Note: the PDK is modified. The flow below ran on ASAP7 with modified .lib files, in which the cells' delays, pin capacitances and power were randomly rescaled. The results are therefore not those of the original ASAP7. The other PDK files (.lef, .gds, wire RC) are unchanged.

--- config.mk ---
export PLATFORM = asap7
export DESIGN_NAME = inst_fetch_flat
export DESIGN_NICKNAME = d
export VERILOG_FILES = /design/src/rtl/isa_pkg.sv /design/src/rtl/inst_fetch_if.sv /design/src/rtl/inst_fetch.sv /design/src/flat_wrapper.sv
export SDC_FILE = /design/constraint.sdc
export NUM_CORES = 1
export LEC_CHECK = 0
export BUFFER_PORTS_ARGS = -buffer_cell BUFx2_ASAP7_75t_R
export CORE_ASPECT_RATIO = 1.4
export CORE_UTILIZATION = 49
export CORNER = WC
export CTS_BUF_LIST = BUFx2_ASAP7_75t_R
export DETAILED_ROUTE_END_ITERATION = 12
export GPL_TIMING_DRIVEN = 1
export PLACE_DENSITY = 0.89
export SLEW_MARGIN = 20
export SYNTH_ARGS = -nofsm -noshare
export SYNTH_HDL_FRONTEND = slang
export SYNTH_SLANG_ARGS = --single-unit
export WC_NLDM_LIB_FILES = /design/modified/asap7sc7p5t_AO_RVT_SS_nldm_211120.lib /design/modified/asap7sc7p5t_INVBUF_RVT_SS_nldm_220122.lib /design/modified/asap7sc7p5t_OA_RVT_SS_nldm_211120.lib /design/modified/asap7sc7p5t_SIMPLE_RVT_SS_nldm_211120.lib /design/modified/asap7sc7p5t_SEQ_RVT_SS_nldm_220123.lib
--- constraint.sdc ---
# times in ps, capacitances in fF
create_clock -name Clk -period 295 [get_ports Clk]
set_input_delay 14.75 -clock Clk [delete_from_list [all_inputs] [get_ports Clk]]
set_output_delay 14.75 -clock Clk [all_outputs]
set_load 2 [all_outputs]
--- src/rtl/isa_pkg.sv ---
// Shared ISA definitions: opcode values, instruction field geometry and
// the fetch front-end state encoding.
package isa_pkg;

    localparam int OPC_W = 4;
    localparam int IMM_W = 6;
    localparam int RT_W  = 3;

    localparam logic [OPC_W-1:0] OP_TBD    = 4'd0;
    localparam logic [OPC_W-1:0] OP_HALT   = 4'd1;
    localparam logic [OPC_W-1:0] OP_SUB    = 4'd2;
    localparam logic [OPC_W-1:0] OP_WR     = 4'd3;
    localparam logic [OPC_W-1:0] OP_SEARCH = 4'd4;
    localparam logic [OPC_W-1:0] OP_BEQ    = 4'd5;
    localparam logic [OPC_W-1:0] OP_WM     = 4'd6;
    localparam logic [OPC_W-1:0] OP_SMR    = 4'd7;
    localparam logic [OPC_W-1:0] OP_RXOR   = 4'd8;
    localparam logic [OPC_W-1:0] OP_SRL    = 4'd9;
    localparam logic [OPC_W-1:0] OP_BSQ    = 4'd10;

    // DRAIN: halt word captured, waiting for decode to take it.
    typedef enum logic [1:0] {
        ST_IDLE,
        ST_RUN,
        ST_DRAIN,
        ST_HALTED
    } fetch_state_e;

endpackage

--- src/rtl/inst_fetch_if.sv ---
// Fetch-side bus: ROM address/data, decode valid/ready handshake and the
// PC redirect coming back from execute.
interface inst_fetch_if #(
    parameter int ADDR_W = 8,
    parameter int INST_W = 10
);
    logic [ADDR_W-1:0] InstAddress;
    logic [INST_W-1:0] InstIn;
    logic              InstValid;
    logic              InstReady;
    logic [INST_W-1:0] Inst;
    logic [ADDR_W-1:0] InstPC;
    logic              Redirect;
    logic [ADDR_W-1:0] RedirectPC;

    modport master (
        output InstAddress, InstValid, Inst, InstPC,
        input  InstIn, InstReady, Redirect, RedirectPC
    );

    modport slave (
        input  InstAddress, InstValid, Inst, InstPC,
        output InstIn, InstReady, Redirect, RedirectPC
    );
endinterface

--- src/rtl/inst_fetch.sv ---
// Instruction fetch front end: PC, ROM word capture register and fetch FSM.
// Optional INST_FETCH_PERF_EN adds saturating fetch/flush counters.
module inst_fetch
    import isa_pkg::*;
#(
    parameter int                ADDR_W   = 8,
    parameter int                INST_W   = 10,
    parameter logic [ADDR_W-1:0] RESET_PC = '0
) (
    input  logic         Clk,
    input  logic         Reset,
    input  logic         Start,
    output logic         Halted,
    inst_fetch_if.master bus
`ifdef INST_FETCH_PERF_EN
   ,output logic [15:0]  FetchCount,
    output logic [15:0]  FlushCount
`endif
);

    fetch_state_e      state_q, state_d;
    logic [ADDR_W-1:0] pc_q, pc_d;
    logic [ADDR_W-1:0] inst_pc_q, inst_pc_d;
    logic [INST_W-1:0] inst_q, inst_d;
    logic              valid_q, valid_d;
    logic              consume;

    always_comb begin
        // NOTE: every signal driven here gets a default first, so no path through the case can infer a latch.
        state_d   = state_q;
        pc_d      = pc_q;
        inst_pc_d = inst_pc_q;
        inst_d    = inst_q;
        valid_d   = valid_q;
        consume   = valid_q & bus.InstReady;

        case (state_q)
            ST_IDLE, ST_HALTED: begin
                if (Start) begin
                    state_d = ST_RUN;
                    pc_d    = RESET_PC;
                end
            end
            ST_RUN: begin
                if (bus.Redirect) begin
                    valid_d = 1'b0;
                    pc_d    = bus.RedirectPC;
                end else if (!valid_q || bus.InstReady) begin
                    inst_d    = bus.InstIn;
                    inst_pc_d = pc_q;
                    valid_d   = 1'b1;
                    pc_d      = pc_q + 1'b1;
                    if (bus.InstIn[INST_W-1 -: OPC_W] == OP_HALT) state_d = ST_DRAIN;
                end
            end
            ST_DRAIN: begin
                // A redirect means the halt was fetched down a wrong path.
                if (bus.Redirect) begin
                    valid_d = 1'b0;
                    pc_d    = bus.RedirectPC;
                    state_d = ST_RUN;
                end else if (consume) begin
                    valid_d = 1'b0;
                    state_d = ST_HALTED;
                end
            end
            default: state_d = ST_IDLE;
        endcase
    end

    // NOTE: sequential state uses non-blocking assignments so every flop samples pre-edge values.
    always_ff @(posedge Clk or posedge Reset) begin
        if (Reset) begin
            state_q   <= ST_IDLE;
            pc_q      <= RESET_PC;
            inst_pc_q <= '0;
            inst_q    <= '0;
            valid_q   <= 1'b0;
        end else begin
            state_q   <= state_d;
            pc_q      <= pc_d;
            inst_pc_q <= inst_pc_d;
            inst_q    <= inst_d;
            valid_q   <= valid_d;
        end
    end

    assign bus.InstAddress = pc_q;
    assign bus.InstValid   = valid_q;
    assign bus.Inst        = inst_q;
    assign bus.InstPC      = inst_pc_q;
    assign Halted          = (state_q == ST_HALTED);

`ifdef INST_FETCH_PERF_EN
    logic [15:0] fetch_cnt_q, fetch_cnt_d;
    logic [15:0] flush_cnt_q, flush_cnt_d;
    logic        start_ok;
    logic        flush;

    always_comb begin
        fetch_cnt_d = fetch_cnt_q;
        flush_cnt_d = flush_cnt_q;
        start_ok    = Start && (state_q == ST_IDLE || state_q == ST_HALTED);
        flush       = bus.Redirect && valid_q && !bus.InstReady;
        if (start_ok) begin
            fetch_cnt_d = '0;
            flush_cnt_d = '0;
        end else begin
            if (consume && fetch_cnt_q != 16'hFFFF) fetch_cnt_d = fetch_cnt_q + 16'd1;
            if (flush && flush_cnt_q != 16'hFFFF)   flush_cnt_d = flush_cnt_q + 16'd1;
        end
    end

    always_ff @(posedge Clk or posedge Reset) begin
        if (Reset) begin
            fetch_cnt_q <= '0;
            flush_cnt_q <= '0;
        end else begin
            fetch_cnt_q <= fetch_cnt_d;
            flush_cnt_q <= flush_cnt_d;
        end
    end

    assign FetchCount = fetch_cnt_q;
    assign FlushCount = flush_cnt_q;
`endif

endmodule

--- src/flat_wrapper.sv ---
// flat-port wrapper written by rule: the top's interface ports become plain ports
module inst_fetch_flat import isa_pkg::*;
#(
    parameter int                ADDR_W   = 8,
    parameter int                INST_W   = 10,
    parameter logic [ADDR_W-1:0] RESET_PC = '0
)
  (Clk, Reset, Start, Halted, bus_InstAddress, bus_InstValid, bus_Inst, bus_InstPC, bus_InstIn, bus_InstReady, bus_Redirect, bus_RedirectPC);
  inst_fetch_if #(.ADDR_W(ADDR_W), .INST_W(INST_W)) bus_i ();
  input  logic Clk;
  input  logic Reset;
  input  logic Start;
  output logic Halted;
  output wire logic [$bits(bus_i.InstAddress)-1:0] bus_InstAddress;
  output wire logic [$bits(bus_i.InstValid)-1:0] bus_InstValid;
  output wire logic [$bits(bus_i.Inst)-1:0] bus_Inst;
  output wire logic [$bits(bus_i.InstPC)-1:0] bus_InstPC;
  input wire logic [$bits(bus_i.InstIn)-1:0] bus_InstIn;
  input wire logic [$bits(bus_i.InstReady)-1:0] bus_InstReady;
  input wire logic [$bits(bus_i.Redirect)-1:0] bus_Redirect;
  input wire logic [$bits(bus_i.RedirectPC)-1:0] bus_RedirectPC;
  assign bus_InstAddress = bus_i.InstAddress;
  assign bus_InstValid = bus_i.InstValid;
  assign bus_Inst = bus_i.Inst;
  assign bus_InstPC = bus_i.InstPC;
  assign bus_i.InstIn = bus_InstIn;
  assign bus_i.InstReady = bus_InstReady;
  assign bus_i.Redirect = bus_Redirect;
  assign bus_i.RedirectPC = bus_RedirectPC;
  inst_fetch #(.ADDR_W(ADDR_W), .INST_W(INST_W), .RESET_PC(RESET_PC)) u_core (.Clk(Clk), .Reset(Reset), .Start(Start), .Halted(Halted), .bus(bus_i));
endmodule
--- asap7_excerpts/config.mk ---
# From asap7/config.mk (excerpt)
# The design's config.mk overrides what is set with ?=.
export DONT_USE_CELLS          = *x1p*_ASAP7* *xp*_ASAP7*
export DONT_USE_CELLS          += SDF* ICG*
export MIN_ROUTING_LAYER       ?= M2
export MIN_CLK_ROUTING_LAYER   ?= M4
export MAX_ROUTING_LAYER       ?= M7
--- asap7_excerpts/tech.lef ---
# From asap7/lef/asap7_tech_1x_201209.lef (excerpt)
LAYER M1
  TYPE ROUTING ;
  DIRECTION VERTICAL ;
  PITCH 0.036 ;
  WIDTH 0.018 ;
END M1
LAYER M2
  TYPE ROUTING ;
  DIRECTION HORIZONTAL ;
  WIDTH 0.018 ;
  PITCH 0.045 0.036 ;
END M2
LAYER M3
  TYPE ROUTING ;
  DIRECTION VERTICAL ;
  PITCH 0.036 ;
  WIDTH 0.018 ;
END M3
LAYER M4
  TYPE ROUTING ;
  DIRECTION HORIZONTAL ;
  PITCH 0.048 ;
  WIDTH 0.024 ;
END M4
LAYER M5
  TYPE ROUTING ;
  DIRECTION VERTICAL ;
  PITCH 0.048 ;
  WIDTH 0.024 ;
END M5
LAYER M6
  TYPE ROUTING ;
  DIRECTION HORIZONTAL ;
  PITCH 0.064 ;
  WIDTH 0.032 ;
END M6
LAYER M7
  TYPE ROUTING ;
  DIRECTION VERTICAL ;
  PITCH 0.064 ;
  WIDTH 0.032 ;
  TYPE ROUTING ;
  DIRECTION VERTICAL ;
END M7
# From asap7/lef/asap7sc7p5t_28_R_1x_220121a.lef (excerpt)
SITE asap7sc7p5t
  CLASS CORE ;
  SIZE 0.054 BY 0.270 ;
END asap7sc7p5t
--- asap7_excerpts/setRC.tcl ---
# From asap7/setRC.tcl (excerpt)
# kohm/um and fF/um, for estimates until the routed wires are extracted.
set_layer_rc -layer M2 -resistance 4.62311E-02 -capacitance 1.84542E-01
set_layer_rc -layer M3 -resistance 3.63251E-02 -capacitance 1.53955E-01
set_layer_rc -layer M4 -resistance 2.03083E-02 -capacitance 1.89434E-01
set_layer_rc -layer M5 -resistance 1.93005E-02 -capacitance 1.71593E-01
set_layer_rc -layer M6 -resistance 1.18619E-02 -capacitance 1.76146E-01
set_layer_rc -layer M7 -resistance 1.25311E-02 -capacitance 1.47030E-01
set_wire_rc -signal -resistance 3.23151E-02 -capacitance 1.73323E-01
set_wire_rc -clock -resistance 5.13971E-02 -capacitance 1.44549E-01
--- asap7_excerpts/modified/cells.lib ---
/* modified .lib: these are not the original PDK's values */
/* An excerpt, not the whole library; the values are the modified ones that the flow read. Cells:
   for some kinds of gate, the type with the most instances after synthesis of run 1. It also covers
   part of the worst setup path after layout of run 1. Some of that path's arcs have their delay
   table, with only the index points near the path's slews and loads. Of an arc's conditions, only
   those that set its delay on the path are kept. The other tables are samples, cut to their first
   index points. Units and nominal conditions, the same in each file, are given once. Other cells,
   attributes and tables are omitted. */
/* /design/modified/asap7sc7p5t_AO_RVT_SS_nldm_211120.lib (modified) */
library (asap7sc7p5t_AO_RVT_SS_nldm_211120) {
  delay_model : table_lookup;
  capacitive_load_unit (1,ff);
  leakage_power_unit : "1pW";
  time_unit : "1ps";
  voltage_unit : "1V";
  input_threshold_pct_fall : 50;
  input_threshold_pct_rise : 50;
  nom_voltage : 0.63;
  output_threshold_pct_fall : 50;
  output_threshold_pct_rise : 50;
  slew_lower_threshold_pct_fall : 10;
  slew_lower_threshold_pct_rise : 10;
  slew_upper_threshold_pct_fall : 90;
  slew_upper_threshold_pct_rise : 90;
  lu_table_template (delay_template_7x7_x1) {
    variable_1 : input_net_transition;
    variable_2 : total_output_net_capacitance;
  }
  cell (AO21x1_ASAP7_75t_R) {
    area : 0.08748;
    leakage_power () {
      value : 1691.3;
    }
    pin (Y) {
      direction : output;
      function : "(A1 * A2) + (B)";
      max_capacitance : 46.08;
      timing () {
        related_pin : "A1";
        timing_sense : positive_unate;
        timing_type : combinational;
        cell_rise (delay_template_7x7_x1) {
          index_1 ("5, 10");
          index_2 ("0.72, 1.44");
          values ( \
            "23.5492, 28.5603", \
            "24.7543, 29.7684" \
          );
        }
      }
    }
    pin (A1) {
      direction : input;
      capacitance : 0.401315;
    }
    pin (A2) {
      direction : input;
      capacitance : 0.412037;
    }
    pin (B) {
      direction : input;
      capacitance : 0.41273;
    }
  }
}
/* /design/modified/asap7sc7p5t_INVBUF_RVT_SS_nldm_220122.lib (modified) */
library (asap7sc7p5t_INVBUF_RVT_SS_nldm_211120) {
  lu_table_template (delay_template_7x7_x1) {
    variable_1 : input_net_transition;
    variable_2 : total_output_net_capacitance;
  }
  power_lut_template (power_template_7x7_x1) {
    variable_1 : input_transition_time;
    variable_2 : total_output_net_capacitance;
  }
  cell (BUFx2_ASAP7_75t_R) {
    area : 0.0729;
    leakage_power () {
      value : 1376.71;
    }
    pin (Y) {
      direction : output;
      function : "A";
      max_capacitance : 92.16;
    }
    pin (A) {
      direction : input;
      capacitance : 0.39507;
    }
  }
  cell (BUFx6f_ASAP7_75t_R) {
    area : 0.1458;
    pin (Y) {
      direction : output;
      function : "A";
      max_capacitance : 184.32;
      timing () {
        related_pin : "A";
        timing_sense : positive_unate;
        timing_type : combinational;
        cell_fall (delay_template_7x7_x1) {
          index_1 ("5, 10, 20, 40, 80");
          index_2 ("2.88, 5.76, 11.52, 23.04");
          values ( \
            "20.3882, 23.3304, 28.231, 36.9308", \
            "22.0328, 24.9195, 29.7773, 38.4815", \
            "25.0631, 28.0075, 32.9191, 41.615", \
            "31.0493, 34.0137, 38.8996, 47.5644", \
            "39.864, 43.0513, 48.2288, 57.0934" \
          );
        }
      }
    }
    pin (A) {
      direction : input;
      capacitance : 0.873007;
    }
  }
  cell (INVx1_ASAP7_75t_R) {
    area : 0.04374;
    leakage_power () {
      value : 565.726;
    }
    pin (Y) {
      direction : output;
      function : "!A";
      max_capacitance : 46.08;
      timing () {
        related_pin : "A";
        timing_sense : negative_unate;
        timing_type : combinational;
        cell_rise (delay_template_7x7_x1) {
          index_1 ("5, 10, 20");
          index_2 ("0.72, 1.44");
          values ( \
            "8.34627, 12.2836", \
            "9.83262, 13.7971", \
            "12.7764, 16.8242" \
          );
        }
      }
      internal_power () {
        related_pin : "A";
        rise_power (power_template_7x7_x1) {
          index_1 ("5, 10");
          index_2 ("0.72, 1.44, 2.88");
          values ( \
            "0.121766, 0.123645, 0.124982", \
            "0.118285, 0.120964, 0.122539" \
          );
        }
      }
    }
    pin (A) {
      direction : input;
      capacitance : 0.532465;
    }
  }
}
/* /design/modified/asap7sc7p5t_OA_RVT_SS_nldm_211120.lib (modified) */
library (asap7sc7p5t_OA_RVT_SS_nldm_211120) {
  lu_table_template (delay_template_7x7_x1) {
    variable_1 : input_net_transition;
    variable_2 : total_output_net_capacitance;
  }
  power_lut_template (power_template_7x7_x1) {
    variable_1 : input_transition_time;
    variable_2 : total_output_net_capacitance;
  }
  cell (OA21x2_ASAP7_75t_R) {
    area : 0.10206;
    leakage_power () {
      value : 1771.93;
    }
    pin (Y) {
      direction : output;
      function : "(A1 * B) + (A2 * B)";
      max_capacitance : 92.16;
      timing () {
        related_pin : "B";
        timing_sense : positive_unate;
        timing_type : combinational;
        when : "(A1 * !A2)";
        cell_rise (delay_template_7x7_x1) {
          index_1 ("10, 20");
          index_2 ("1.44, 2.88, 5.76");
          values ( \
            "23.5695, 27.733, 35.0272", \
            "25.3714, 29.5429, 36.8392" \
          );
        }
      }
      internal_power () {
        related_pin : "B";
        when : "(!A1 * A2)";
        rise_power (power_template_7x7_x1) {
          index_1 ("5, 10");
          index_2 ("1.44, 2.88");
          values ( \
            "0.151419, 0.158071", \
            "0.149301, 0.155718" \
          );
        }
      }
    }
    pin (A1) {
      direction : input;
      capacitance : 0.518135;
    }
    pin (A2) {
      direction : input;
      capacitance : 0.548353;
    }
    pin (B) {
      direction : input;
      capacitance : 0.536924;
    }
  }
}
/* /design/modified/asap7sc7p5t_SIMPLE_RVT_SS_nldm_211120.lib (modified) */
library (asap7sc7p5t_SIMPLE_RVT_SS_nldm_211120) {
  lu_table_template (delay_template_7x7_x1) {
    variable_1 : input_net_transition;
    variable_2 : total_output_net_capacitance;
  }
  cell (AND2x2_ASAP7_75t_R) {
    area : 0.08748;
    leakage_power () {
      value : 1422.83;
    }
    pin (Y) {
      direction : output;
      function : "(A * B)";
      max_capacitance : 92.16;
      timing () {
        related_pin : "A";
        timing_sense : positive_unate;
        timing_type : combinational;
        cell_rise (delay_template_7x7_x1) {
          index_1 ("5, 10");
          index_2 ("1.44, 2.88, 5.76");
          values ( \
            "19.2655, 23.1284, 29.9322", \
            "20.2363, 24.0974, 30.9059" \
          );
        }
      }
    }
    pin (A) {
      direction : input;
      capacitance : 0.478821;
    }
    pin (B) {
      direction : input;
      capacitance : 0.524715;
    }
  }
  cell (NAND2x1_ASAP7_75t_R) {
    area : 0.08748;
    leakage_power () {
      value : 815.92;
    }
    pin (Y) {
      direction : output;
      function : "(!A) + (!B)";
      max_capacitance : 46.08;
      timing () {
        related_pin : "B";
        timing_sense : negative_unate;
        timing_type : combinational;
        cell_rise (delay_template_7x7_x1) {
          index_1 ("10, 20, 40");
          index_2 ("0.72, 1.44");
          values ( \
            "8.9351, 12.1045", \
            "11.2307, 14.2846", \
            "14.7875, 18.8081" \
          );
        }
      }
    }
    pin (A) {
      direction : input;
      capacitance : 0.841658;
    }
    pin (B) {
      direction : input;
      capacitance : 0.841244;
    }
  }
  cell (NOR2x1_ASAP7_75t_R) {
    area : 0.08748;
    leakage_power () {
      value : 1433.68;
    }
    pin (Y) {
      direction : output;
      function : "(!A * !B)";
      max_capacitance : 46.08;
      timing () {
        related_pin : "A";
        timing_sense : negative_unate;
        timing_type : combinational;
        cell_rise (delay_template_7x7_x1) {
          index_1 ("5, 10");
          index_2 ("0.72, 1.44");
          values ( \
            "13.2475, 17.6651", \
            "14.798, 19.2483" \
          );
        }
      }
    }
    pin (A) {
      direction : input;
      capacitance : 0.996617;
    }
    pin (B) {
      direction : input;
      capacitance : 1.01299;
    }
  }
  cell (OR2x2_ASAP7_75t_R) {
    area : 0.08748;
    leakage_power () {
      value : 2099.84;
    }
    pin (Y) {
      direction : output;
      function : "(A) + (B)";
      max_capacitance : 92.16;
    }
    pin (A) {
      direction : input;
      capacitance : 0.435191;
    }
    pin (B) {
      direction : input;
      capacitance : 0.447875;
    }
  }
  cell (OR4x2_ASAP7_75t_R) {
    area : 0.11664;
    pin (Y) {
      direction : output;
      function : "(A) + (B) + (C) + (D)";
      max_capacitance : 92.16;
      timing () {
        related_pin : "D";
        timing_sense : positive_unate;
        timing_type : combinational;
        cell_fall (delay_template_7x7_x1) {
          index_1 ("10, 20");
          index_2 ("5.76, 11.52");
          values ( \
            "75.917, 91.3038", \
            "77.4805, 92.8578" \
          );
        }
      }
    }
    pin (A) {
      direction : input;
      capacitance : 0.508213;
    }
    pin (B) {
      direction : input;
      capacitance : 0.467147;
    }
    pin (C) {
      direction : input;
      capacitance : 0.464964;
    }
    pin (D) {
      direction : input;
      capacitance : 0.481422;
    }
  }
  cell (TIEHIx1_ASAP7_75t_R) {
    area : 0.04374;
    leakage_power () {
      value : 1.30908;
    }
    pin (H) {
      direction : output;
      function : "1";
    }
  }
  cell (XNOR2x1_ASAP7_75t_R) {
    area : 0.17496;
    leakage_power () {
      value : 2426.25;
    }
    pin (Y) {
      direction : output;
      function : "(A * B) + (!A * !B)";
      max_capacitance : 46.08;
      timing () {
        related_pin : "A";
        timing_sense : positive_unate;
        timing_type : combinational;
        when : "B";
        cell_rise (delay_template_7x7_x1) {
          index_1 ("5, 10, 20");
          index_2 ("0.72, 1.44, 2.88");
          values ( \
            "27.4193, 30.7231, 36.1383", \
            "28.8131, 32.0402, 37.6537", \
            "32.1483, 35.2564, 40.7383" \
          );
        }
      }
    }
    pin (A) {
      direction : input;
      capacitance : 1.15627;
    }
    pin (B) {
      direction : input;
      capacitance : 1.16359;
    }
  }
}
/* /design/modified/asap7sc7p5t_SEQ_RVT_SS_nldm_220123.lib (modified) */
library (asap7sc7p5t_SEQ_RVT_SS_nldm_220123) {
  lu_table_template (delay_template_7x7) {
    variable_1 : input_net_transition;
    variable_2 : total_output_net_capacitance;
  }
  power_lut_template (passive_power_template_7x1) {
    variable_1 : input_transition_time;
  }
  cell (DFFASRHQNx1_ASAP7_75t_R) {
    area : 0.37908;
    leakage_power () {
      value : 3243.56;
    }
    pin (QN) {
      direction : output;
      function : "IQN";
      max_capacitance : 46.08;
      timing () {
        related_pin : "CLK";
        timing_sense : non_unate;
        timing_type : rising_edge;
        cell_fall (delay_template_7x7) {
          index_1 ("20, 40");
          index_2 ("0.72, 1.44, 2.88, 5.76");
          values ( \
            "65.268, 72.3746, 83.1691, 98.7833", \
            "70.5161, 77.6218, 88.4237, 104.027" \
          );
        }
      }
    }
    pin (CLK) {
      direction : input;
      capacitance : 0.399263;
      internal_power () {
        when : "(!D * !RESETN * !SETN * !QN)";
        rise_power (passive_power_template_7x1) {
          index_1 ("5, 10, 20");
          values ( \
            "0.307789, 0.305509, 0.301899" \
          );
        }
      }
    }
    pin (D) {
      direction : input;
      capacitance : 0.485586;
    }
    pin (RESETN) {
      direction : input;
      capacitance : 0.647703;
    }
    pin (SETN) {
      direction : input;
      capacitance : 0.944297;
    }
    ff (IQN,IQNN) {
      clear : "!SETN";
      clocked_on : "CLK";
      next_state : "!D";
      preset : "!RESETN";
    }
  }
}
# results with the modified .lib
== The excerpt's cells in the synthesized netlist of run 1 ==
{| class="wikitable"
|+ Instances and area
! library cell !! number !! area of all instances (um^2)
|-
| INVx1 || 35 || 1.531
|-
| DFFASRHQNx1 || 29 || 10.993
|-
| OA21x2 || 22 || 2.245
|-
| AO21x1 || 13 || 1.137
|-
| OR2x2 || 12 || 1.050
|-
| NAND2x1 || 11 || 0.962
|-
| BUFx2 || 11 || 0.802
|-
| NOR2x1 || 5 || 0.437
|-
| AND2x2 || 3 || 0.262
|-
| XNOR2x1 || 1 || 0.175
|-
| BUFx6f || 1 || 0.146
|-
| TIEHIx1 || 1 || 0.044
|-
| types not in the excerpt (18) || 38 || 4.345
|-
| all cells || 182 || 24.130
|}

== Slew, load and delay along the final worst setup path of run 1 ==
Extracted parasitics: loads include the wires, and delays are computed at the effective capacitance, not at the whole load.

* Path kind: flip-flop to flip-flop
* Launch clock arrival: 58.8 ps

{| class="wikitable"
|+ Arcs
! library cell !! pins !! edges !! input wire delay (ps) !! input transition (ps) !! load (fF) !! cell delay (ps)
|-
| DFFASRHQNx1 || CLK -> QN || rise -> fall || 0.0 || 34.3 || 1.53 || 76.8
|-
| BUFx6f || A -> Y || fall -> fall || 0.1 || 34.7 || 5.25 || 31.6
|-
| BUFx6f || A -> Y || fall -> fall || 0.2 || 15.0 || 2.61 || 23.2
|-
| OR4x2 || D -> Y || fall -> fall || 0.2 || 10.2 || 7.18 || 79.1
|-
| BUFx6f || A -> Y || fall -> fall || 1.5 || 50.9 || 6.53 || 36.9
|-
| NAND2x1 || B -> Y || fall -> rise || 0.8 || 17.4 || 1.10 || 12.2
|-
| OA21x2 || B -> Y || rise -> rise || 0.2 || 19.5 || 1.05 || 24.1
|}

* Data arrival time: 345.9 ps
* Data required time: 332.9 ps
* Slack: -13.0 ps

# results with the modified .lib
==> results of run 1 <==
[repair_timing]
item                                    in CTS  in global routing
gates cloned                                 0                  0
resized for setup                            3                  3
setup buffers                                2                  3
hold endpoints to repair                    42                  0
pin swaps                                    2                 11
endpoints found under the setup margin      14                 17
hold buffers                                14                  0
[how the worst max path moves through the flow]
| stage | to |
|---|---|
| floorplan | u_core.bus.InstAddress[5] |
| global placement | u_core.bus.InstAddress[5] |
| detailed placement | u_core.bus.InstAddress[5] |
| CTS | u_core.bus.InstAddress[5] |
| global route | u_core.bus.InstPC[1] |
| finish | u_core.bus.InstPC[1] |
[worst max-delay path, delay by kind of cell (launching register included)]
kind / cells / cell delay, ps
buffers and inverters: 3 / 92
AOI/OAI and AO/OA: 1 / 24
DFF: 1 / 77
and+or+nand+nor: 2 / 91
[cells by family (layout without fill, tap and decap cells)]
group,after synthesis,in the layout,share of synthesized area
compound gates,51,51,0.226
other cells,1,29,0.00181
flops,29,29,0.456
buf+inv,51,130,0.117
simple gates,48,48,0.186
xor+xnor,2,2,0.0139
[area by class of cell]
| cell class | instances | area [um^2] | area share |
|---|---|---|---|
| multi-input combinational | 101 | 10.4 | 0.301 |
| tie | 29 | 1.27 | 0.0366 |
| sequential | 29 | 11.0 | 0.317 |
| inverter | 36 | 1.63 | 0.0472 |
| timing repair buffer | 86 | 7.99 | 0.231 |
| tap | 60 | 1.75 | 0.0505 |
| clock buffer | 6 | 0.437 | 0.0126 |
| clock inverter | 2 | 0.117 | 0.00337 |
[registers in the layout, indices dropped and copies added (netlist names)]
register                cells
u_core.bus.InstAddress      8
u_core.bus.InstValid        1
u_core.bus.InstPC           8
u_core.bus.Inst            10
u_core.state_q              2
[through the flow]
step	setup TNS (ps)	total power, uW	setup WS, ps	cell area, um^2	instances
2_1_floorplan	-34.6	490	-10.5	25.5	210
6_report	-86.0	644	-13.0	34.6	349
4_1_cts	-14.7	631	-8.40	34.0	346
5_1_grt	-220	664	-20.3	34.6	349
3_5_place_dp	-25.5	574	-15.5	32.0	322
3_3_place_gp	-14.2	571	-11.7	32.0	322
[where the power goes]
part	total [uW]	internal, uW	switching, uW
sequential	256	228	27.5
clock	49.5	21.2	28.3
combinational	338	204	135
total	644	453	190
[cell usage after synthesis (4+ instances only)]
master	n	area, um^2
AO21x1	13	1.14
AO221x1	4	0.583
BUFx2	11	0.802
DFFASRHQNx1	29	11.0
INVx1	35	1.53
NAND2x1	11	0.962
NOR2x1	5	0.437
OA21x2	22	2.25
OR2x2	12	1.05
OR4x1	6	0.612
[cells in the final DEF, fill, tap and decap left out, types with 2 or more instances in the layout]
cell type	netlist	final
NOR2x2	1	2
AND2x2	3	3
BUFx2	11	70
NAND2x1	11	10
TIEHIx1	1	29
NOR2x1	5	4
AO21x1	13	12
OR2x2	12	12
OR4x1	6	5
DFFASRHQNx1	29	29
AND3x1	3	3
OA21x2	22	22
INVx1	35	35
AO221x1	4	4
AOI22x1	2	2
AO32x1	3	3
AOI21x1	2	2
OA211x2	2	2
OR3x1	3	3
BUFx6f	1	21
INVx2	0	2
[routing by layer]
metal	track usage	vias up	share of wire
M1	-	772	-
M7	0	-	0
M3	0.167	148	0.51
M6	0	0	0
M2	0.169	999	0.30
M4	0.0255	37	0.11
M5	0.0434	0	0.072
==> results.tsv, run 1 <==
stage	metric	value	unit
critical_path	slowest cell on the critical path	OR4x2	
grt	largest net degree at the start of global routing	30	
finish	Final #Nets	311	
critical_path	launch point of the worst path	u_core.state_q[0]	
routing	Antenna Violating Nets Remaining	0	
sta	RSZ-0062 raised after global routing	true	
place	IO Port Bufs	50	
clock_network	Max clock buf depth	2	
power	Pwr Density	18600	nW/um^2
flow_run	Max Cap Viol	0	
sta	Final setup violation count	17	
critical_path	Critical R2R Capture	u_core.bus.InstPC[1]	
sta	WHS	3.13	ps
worst_hold_path	WHS Endpoint	u_core.bus.InstAddress[2]	
grt	All-Layer GR Usage	0.0825	
critical_path	crit path DAT	346	ps
sta	slew margin rel.	0.794	
sta	Worst Tran Pin Value	65.9	ps
critical_path	crit-path cells	BUFx6f > BUFx6f > OR4x2 > BUFx6f > NAND2x1 > OA21x2	
clock_network	Clk Latency, worst-skew pair	59	ps
floorplan	Placeable Area	47.7	um^2
critical_path	Register-to-Register Setup Slack	-13	ps
routing	First-pass DRT Iterations	5	
critical_path	Worst Path Required	333	ps
place	Post-DP HPWL	384	um
clock_network	Clk pin slew, worst setup/hold paths	34	ps
grt	vias in the first global route	1892	
synth	Most used DFF post-synth	DFFASRHQNx1	
synth	ys async rst share	1.00	
floorplan	Ports	51	
routing	detailed-route wire length per cell	1.50	um
critical_path	Worst R2R Path Depth	6	
floorplan	Die Y	10.3	um
sta	Slew Viols, Final	0	
critical_path	worst-path fanout max	7	
critical_path	CP Launch Type	flop	
routing	routed length on M3	268	um
routing	routed wire length	525	um
place	routability cong.	0.487	
sta	final worst path period share	1.04	
grt	GRT overflow	0	
sta	Fin. Hold Viols	0	
routing	via count of the routed design	1956	
synth	Avg Synthesized Cell Area	0.133	um^2
sta	Final WS setup	-13.0	ps
synth	Synth Warn #	1	
finish	ant diodes	0	
sta	fmax	3250	MHz
critical_path	Crit path top cell by count	BUFx6f	
floorplan	die width	7.93	um
worst_hold_path	worst hold start	bus_RedirectPC[2]	
routing	DR vias/cell	5.60	
outcome	violated checks	setup timing	
synth	post-synthesis sequential area ratio	0.456	
power	worst vdd ir	8.73	mV
outcome	status	finished, violations left	
worst_hold_path	Hold WC Path Type	input pin to flop	
critical_path	Setup Crit Path Kind	flop to flop	
routing	WL M4	58	um
synth	Post-Syn Instances	182	
floorplan	# rows	30	
finish	number of fill cells	252	
critical_path	worst reg2reg path startpoint	u_core.state_q[0]	
clock_network	Clock Root Buffer	BUFx2	
synth	post-synth cell types	30	
clock_network	CTS buffer count	5	
synth	post-synthesis register bit count	29	
grt	first-pass GRT wire length	851	um
sta	Worst Skew	4.38	ps
clock_network	# clock sinks	29	
worst_hold_path	WHS Path Cells	4	
routing	DRC	0	
critical_path	CP endpoint kind	flop	
finish	share of post-route cells with drive strength above 1	0.488	
routing	wl on M2	159	um
power	static leakage	0.299	uW
synth	Synth Cell Area	24.1	um^2
floorplan	Die Footprint	81.7	um^2
clock_network	H-tree Lvls	2	
sta	minimum clock period	308	ps
routing	Initial DRC Count	42	
finish	final core utilization	0.726	
finish	Synth-to-Final Area Change	43.5	%
clock_network	CTS tree	built	
critical_path	CP peak stage delay	79	ps
floorplan	Initial Util	0.506	
No activity file was read; power rests on OpenSTA's default activity.
==> inputs of run 2 (changes only) <==
Settings changed: CORE_ASPECT_RATIO 1.4 to 0.7.
# results with the modified .lib
==> results.tsv, run 2 (synthesis results as in run 1) <==
stage	metric	value	unit
worst_hold_path	WHS Endpoint	u_core.bus.InstAddress[2]	
critical_path	CP endpoint kind	flop	
sta	Worst Tran Pin Value	63.1	ps
power	logic gate share of total power	0.535	
worst_hold_path	WHS Path Cells	4	
flow_run	Max Cap Viol	0	
critical_path	worst reg2reg path startpoint	u_core.state_q[0]	
routing	Initial DRC Count	55	
power	sw frac	0.295	
sta	minimum clock period	307	ps
sta	Worst Skew	6.34	ps
power	Pwr Density	19200	nW/um^2
clock_network	Clk Latency, worst-skew pair	61	ps
finish	commonest non-fill, non-tap cell in the layout	BUFx2	
clock_network	# clock sinks	29	
sta	RSZ-0062 raised after global routing	true	
clock_network	Clk pin slew, worst setup/hold paths	38	ps
worst_hold_path	worst hold start	bus_RedirectPC[2]	
sta	Slew Viols, Final	0	
clock_network	Max clock buf depth	2	
routing	routed wire length	549	um
sta	slew margin rel.	0.803	
grt	All-Layer GR Usage	0.0892	
floorplan	Ports	51	
power	internal power	460	uW
floorplan	Placeable Area	47.2	um^2
routing	via count of the routed design	2069	
place	IO Port Bufs	50	
grt	GRT overflow	0	
place	Post-DP HPWL	410	um
worst_hold_path	Hold WC Path Type	input pin to flop	
finish	final core utilization	0.720	
clock_network	CTS tree	built	
routing	DR vias/cell	6.23	
routing	Antenna Violating Nets Remaining	0	
critical_path	Critical R2R Capture	u_core.bus.InstAddress[3]	
finish	Final #Nets	312	
sta	total negative slack	-18.6	ps
grt	first-pass GRT wire length	910	um
clock_network	Clock Root Buffer	BUFx2	
critical_path	crit path DAT	345	ps
critical_path	CP Launch Type	flop	
finish	ant diodes	0	
outcome	violated checks	setup timing	
routing	DRC	0	
power	Sw Pwr	193	uW
finish	share of post-route cells with drive strength above 1	0.479	
power	Flop pwr share	0.387	
critical_path	worst-path fanout max	3	
sta	Fin. Hold Viols	0	
clock_network	H-tree Lvls	2	
grt	largest net degree at the start of global routing	30	
critical_path	Worst Path Required	332	ps
floorplan	Die Footprint	81.8	um^2
critical_path	Register-to-Register Setup Slack	-12	ps
finish	max FFs per register	10	
clock_network	CTS buffer count	5	
sta	Final setup violation count	3	
grt	vias in the first global route	1908	
floorplan	die width	10.4	um
floorplan	Die Y	7.87	um
place	Post-Place Setup Slack	-11.5	ps
routing	First-pass DRT Iterations	2	
power	clock share of power	0.078	
finish	most frequent cells in the layout	71 x BUFx2, 35 x INVx1, 29 x DFFASRHQNx1, 29 x TIEHIx1	
sta	fmax	3250	MHz
outcome	status	finished, violations left	
floorplan	# rows	21	
finish	Synth-to-Final Area Change	40.7	%
power	worst vdd ir	6.71	mV
power	static leakage	0.287	uW
critical_path	Setup Crit Path Kind	flop to flop	
sta	final worst path period share	1.04	
place	routability cong.	0.496	
routing	detailed-route wire length per cell	1.65	um
floorplan	Initial Util	0.512	
finish	number of fill cells	250	
critical_path	Worst R2R Path Depth	6	
sta	Final WS setup	-12.4	ps
-- run 2: per-layer routing --
layer / global-route usage / share of wire / up-vias / wire [um]
M7: 0 / 0 / - / 0
M5: 0.0235 / 0.040 / 0 / 22
M2: 0.211 / 0.38 / 1078 / 209
M6: 0 / 0 / 0 / 0
M4: 0.0387 / 0.13 / 30 / 73
M1: - / - / 775 / -
M3: 0.166 / 0.44 / 186 / 243
-- run 2: how the worst max path moves through the flow --
| stage | from | end | slack, ps | depth (start not counted) |
|---|---|---|---|---|
| finish | u_core.state_q[0] | u_core.bus.InstAddress[3] | -12 | 6 |
| global route | u_core.state_q[0] | u_core.bus.InstAddress[3] | -24 | 6 |
| CTS | u_core.state_q[0] | u_core.bus.InstAddress[3] | -10 | 6 |
| detailed placement | u_core.bus.InstAddress[3] | u_core.bus.InstAddress[5] | -12 | 5 |
| global placement | u_core.bus.InstAddress[4] | u_core.bus.InstAddress[5] | -6 | 5 |
| floorplan | u_core.bus.InstAddress[0] | u_core.bus.InstAddress[5] | -10 | 6 |
-- run 2: layout make-up --
| class | instances | area [um^2] | area share |
|---|---|---|---|
| flip-flops and latches | 29 | 11.0 | 0.324 |
| multi-input cells | 101 | 10.3 | 0.304 |
| repair buffers | 87 | 7.95 | 0.234 |
| inverters | 36 | 1.63 | 0.0481 |
| tie cells | 29 | 1.27 | 0.0374 |
| well taps | 42 | 1.22 | 0.0361 |
| clock buffers | 6 | 0.437 | 0.0129 |
| clock inverters | 2 | 0.131 | 0.00387 |
-- run 2: through the flow --
step	power, uW	hold WS (ps)	cells	cell area, um^2
2_1_floorplan	490	43.5	210	25.5
3_3_place_gp	588	54.9	305	31.7
3_5_place_dp	593	56.3	305	31.7
4_1_cts	652	1.87	330	33.7
5_1_grt	674	0.490	332	33.9
6_report	653	2.92	332	33.9
-- run 2: timing repair --
item	in CTS	in global routing
endpoints found under the setup margin	3	13
pin swaps	1	5
setup buffers	3	1
gates resized for setup	1	1
endpoints found under the hold margin	42	1
hold buffers	14	1
-- run 2: power groups by stage --
stage | Clock, uW | Combinational, uW | Sequential, uW
2_1_floorplan | 0 | 237 | 253
3_3_place_gp | 0 | 333 | 255
5_1_grt | 54.5 | 364 | 256
4_1_cts | 51.4 | 348 | 253
6_report | 50.9 | 349 | 253
3_5_place_dp | 0 | 337 | 256
-- run 2: critical path, stage by stage (launching register included) --
cell and delay (ps):
DFFASRHQNx1 81, OR4x1 49, OA211x2 46, AO21x1 44, BUFx6f 27, AND4x1 17, NOR2x1 16
==> inputs of run 3 (changes only) <==
Settings changed: CELL_PAD_IN_SITES_DETAIL_PLACEMENT from default to 1, CELL_PAD_IN_SITES_GLOBAL_PLACEMENT from default to 1, CORE_UTILIZATION 49 to 38.
# results with the modified .lib
==> results.tsv, run 3 (synthesis results as in run 1) <==
stage	metric	value	unit
outcome	status	finished, violations left	
outcome	violated checks	setup timing	
finish	final instance area	35.2	um^2
power	total power	677	uW
critical_path	worst-path fanout max	6	
critical_path	CP Launch Type	flop	
routing	First-pass DRT Iterations	4	
sta	WHS	6.99	ps
critical_path	launch point of the worst path	u_core.state_q[0]	
clock_network	Clk Latency, worst-skew pair	64	ps
floorplan	Die Footprint	99.9	um^2
sta	slew margin rel.	0.805	
routing	via count of the routed design	2101	
critical_path	worst reg2reg path startpoint	u_core.state_q[0]	
critical_path	Worst Path Required	333	ps
finish	Synth-to-Final Area Change	45.8	%
floorplan	Die Y	8.67	um
worst_hold_path	Hold WC Path Type	input pin to asynchronous set/reset pin	
flow_run	Max Cap Viol	0	
critical_path	Setup Crit Path Kind	flop to flop	
power	Pwr Density	19200	nW/um^2
place	Post-DP HPWL	483	um
place	IO Port Bufs	50	
place	Cells after DPL	316	
finish	ant diodes	0	
floorplan	Ports	51	
sta	Worst Tran Pin Value	62.4	ps
sta	RSZ-0062 raised after global routing	true	
grt	largest net degree at the start of global routing	30	
sta	fmax	3190	MHz
sta	Slew Viols, Final	0	
grt	vias in the first global route	2038	
critical_path	CP endpoint kind	flop	
routing	Initial DRC Count	35	
clock_network	Clk pin slew, worst setup/hold paths	40	ps
routing	detailed-route wire length per cell	1.88	um
sta	Fin. Hold Viols	0	
floorplan	die width	11.5	um
clock_network	# clock sinks	29	
finish	most frequent cells in the layout	72 x BUFx2, 35 x INVx1, 29 x DFFASRHQNx1, 29 x TIEHIx1, 27 x BUFx6f	
critical_path	crit path DAT	352	ps
finish	share of post-route cells with drive strength above 1	0.500	
place	cell area after placement	32.6	um^2
routing	DRC	0	
sta	Worst Skew	7.59	ps
clock_network	Max clock buf depth	2	
floorplan	Placeable Area	61.2	um^2
finish	commonest non-fill, non-tap cell in the layout	BUFx2	
routing	routed wire length	650	um
floorplan	Initial Util	0.394	
power	static leakage	0.307	uW
routing	DR vias/cell	6.07	
sta	final worst path period share	1.06	
clock_network	CTS buffer count	5	
clock_network	CTS tree	built	
finish	Final #Nets	320	
routing	Antenna Violating Nets Remaining	0	
sta	Final setup violation count	7	
grt	All-Layer GR Usage	0.0813	
finish	fin cells	346	
place	routability cong.	0.522	
sta	Final WS setup	-18.5	ps
clock_network	H-tree Lvls	2	
clock_network	Clock Root Buffer	BUFx2	
floorplan	# rows	24	
power	worst vdd ir	5.29	mV
finish	max FFs per register	10	
grt	first-pass GRT wire length	1.02	mm
sta	minimum clock period	314	ps
grt	GRT overflow	0	
run 3: cell count changes in the layout (fill, tap and decap cells not counted), sizes merged:
cell / previous run / this run
BUF: 93 / 100
OA21: 22 / 23
run 3: per-layer routing:
| metal | track usage | vias to the layer above | routed length, um |
|---|---|---|---|
| M7 | 0 | - | 0 |
| M6 | 0 | 0 | 0 |
| M5 | 0.0294 | 0 | 27 |
| M4 | 0.0293 | 30 | 61 |
| M3 | 0.146 | 137 | 287 |
| M2 | 0.194 | 1142 | 273 |
| M1 | - | 792 | - |
run 3: path summary, 6_finish.rpt:
| check | to | slack (ps) | cells after the start |
|---|---|---|---|
| worst max register to register | u_core.bus.InstAddress[1] | -19 | 6 |
| worst min register to register | u_core.bus.InstPC[0] | 70 | 1 |
| worst min-delay path | u_core.bus.InstAddress[4] | 7 | 4 |
| min in group Clk | u_core.bus.InstAddress[6] | 10 | 3 |
| max in group asynchronous | u_core.bus.InstAddress[0] | 260 | 4 |
| worst max-delay path | u_core.bus.InstAddress[1] | -19 | 6 |
run 3: metrics by stage:
step / utilization / setup TNS [ps] / setup slack, ps
final: 0.575 / -75.0 / -18.5
after global routing: 0.575 / -110 / -23.4
after CTS: 0.570 / -68.9 / -16.7
after detailed placement: 0.532 / -40.7 / -9.68
after global placement: 0.532 / -9.78 / -4.20
after floorplan: - / -34.6 / -10.5
run 3: area by class of cell:
cell class | count | area, um^2
clock buffers | 6 | 0.437
clock inverters | 2 | 0.131
fillers | 479 | 26.1
inverters | 36 | 1.63
multi-input cells | 102 | 10.5
flip-flops and latches | 29 | 11.0
well taps | 48 | 1.40
tie cells | 29 | 1.27
repair buffers | 94 | 8.84
run 3: worst max-delay path, stage by stage (launching register included):
cell         delay [ps]
DFFASRHQNx1          85
BUFx6f               33
OR2x2                31
OA211x2              47
NOR2x2               26
AO21x1               28
AO32x1               36
run 3: where the power goes:
part	switching, uW	total (uW)	leakage, uW	internal (uW)
Combinational	146	372	0.241	226
Sequential	25.2	253	0.0603	228
Clock	30.1	51.8	0.00554	21.7
Total	201	677	0.307	476
run 3: repair_timing:
| item | in CTS | in global routing |
|---|---|---|
| hold buffers | 15 | 2 |
| resized for setup | 2 | 3 |
| endpoints found under the hold margin | 43 | 2 |
| gates cloned | 0 | 1 |
| setup buffers | 4 | 1 |
| pin swaps | 3 | 3 |
| endpoints found under the setup margin | 20 | 15 |
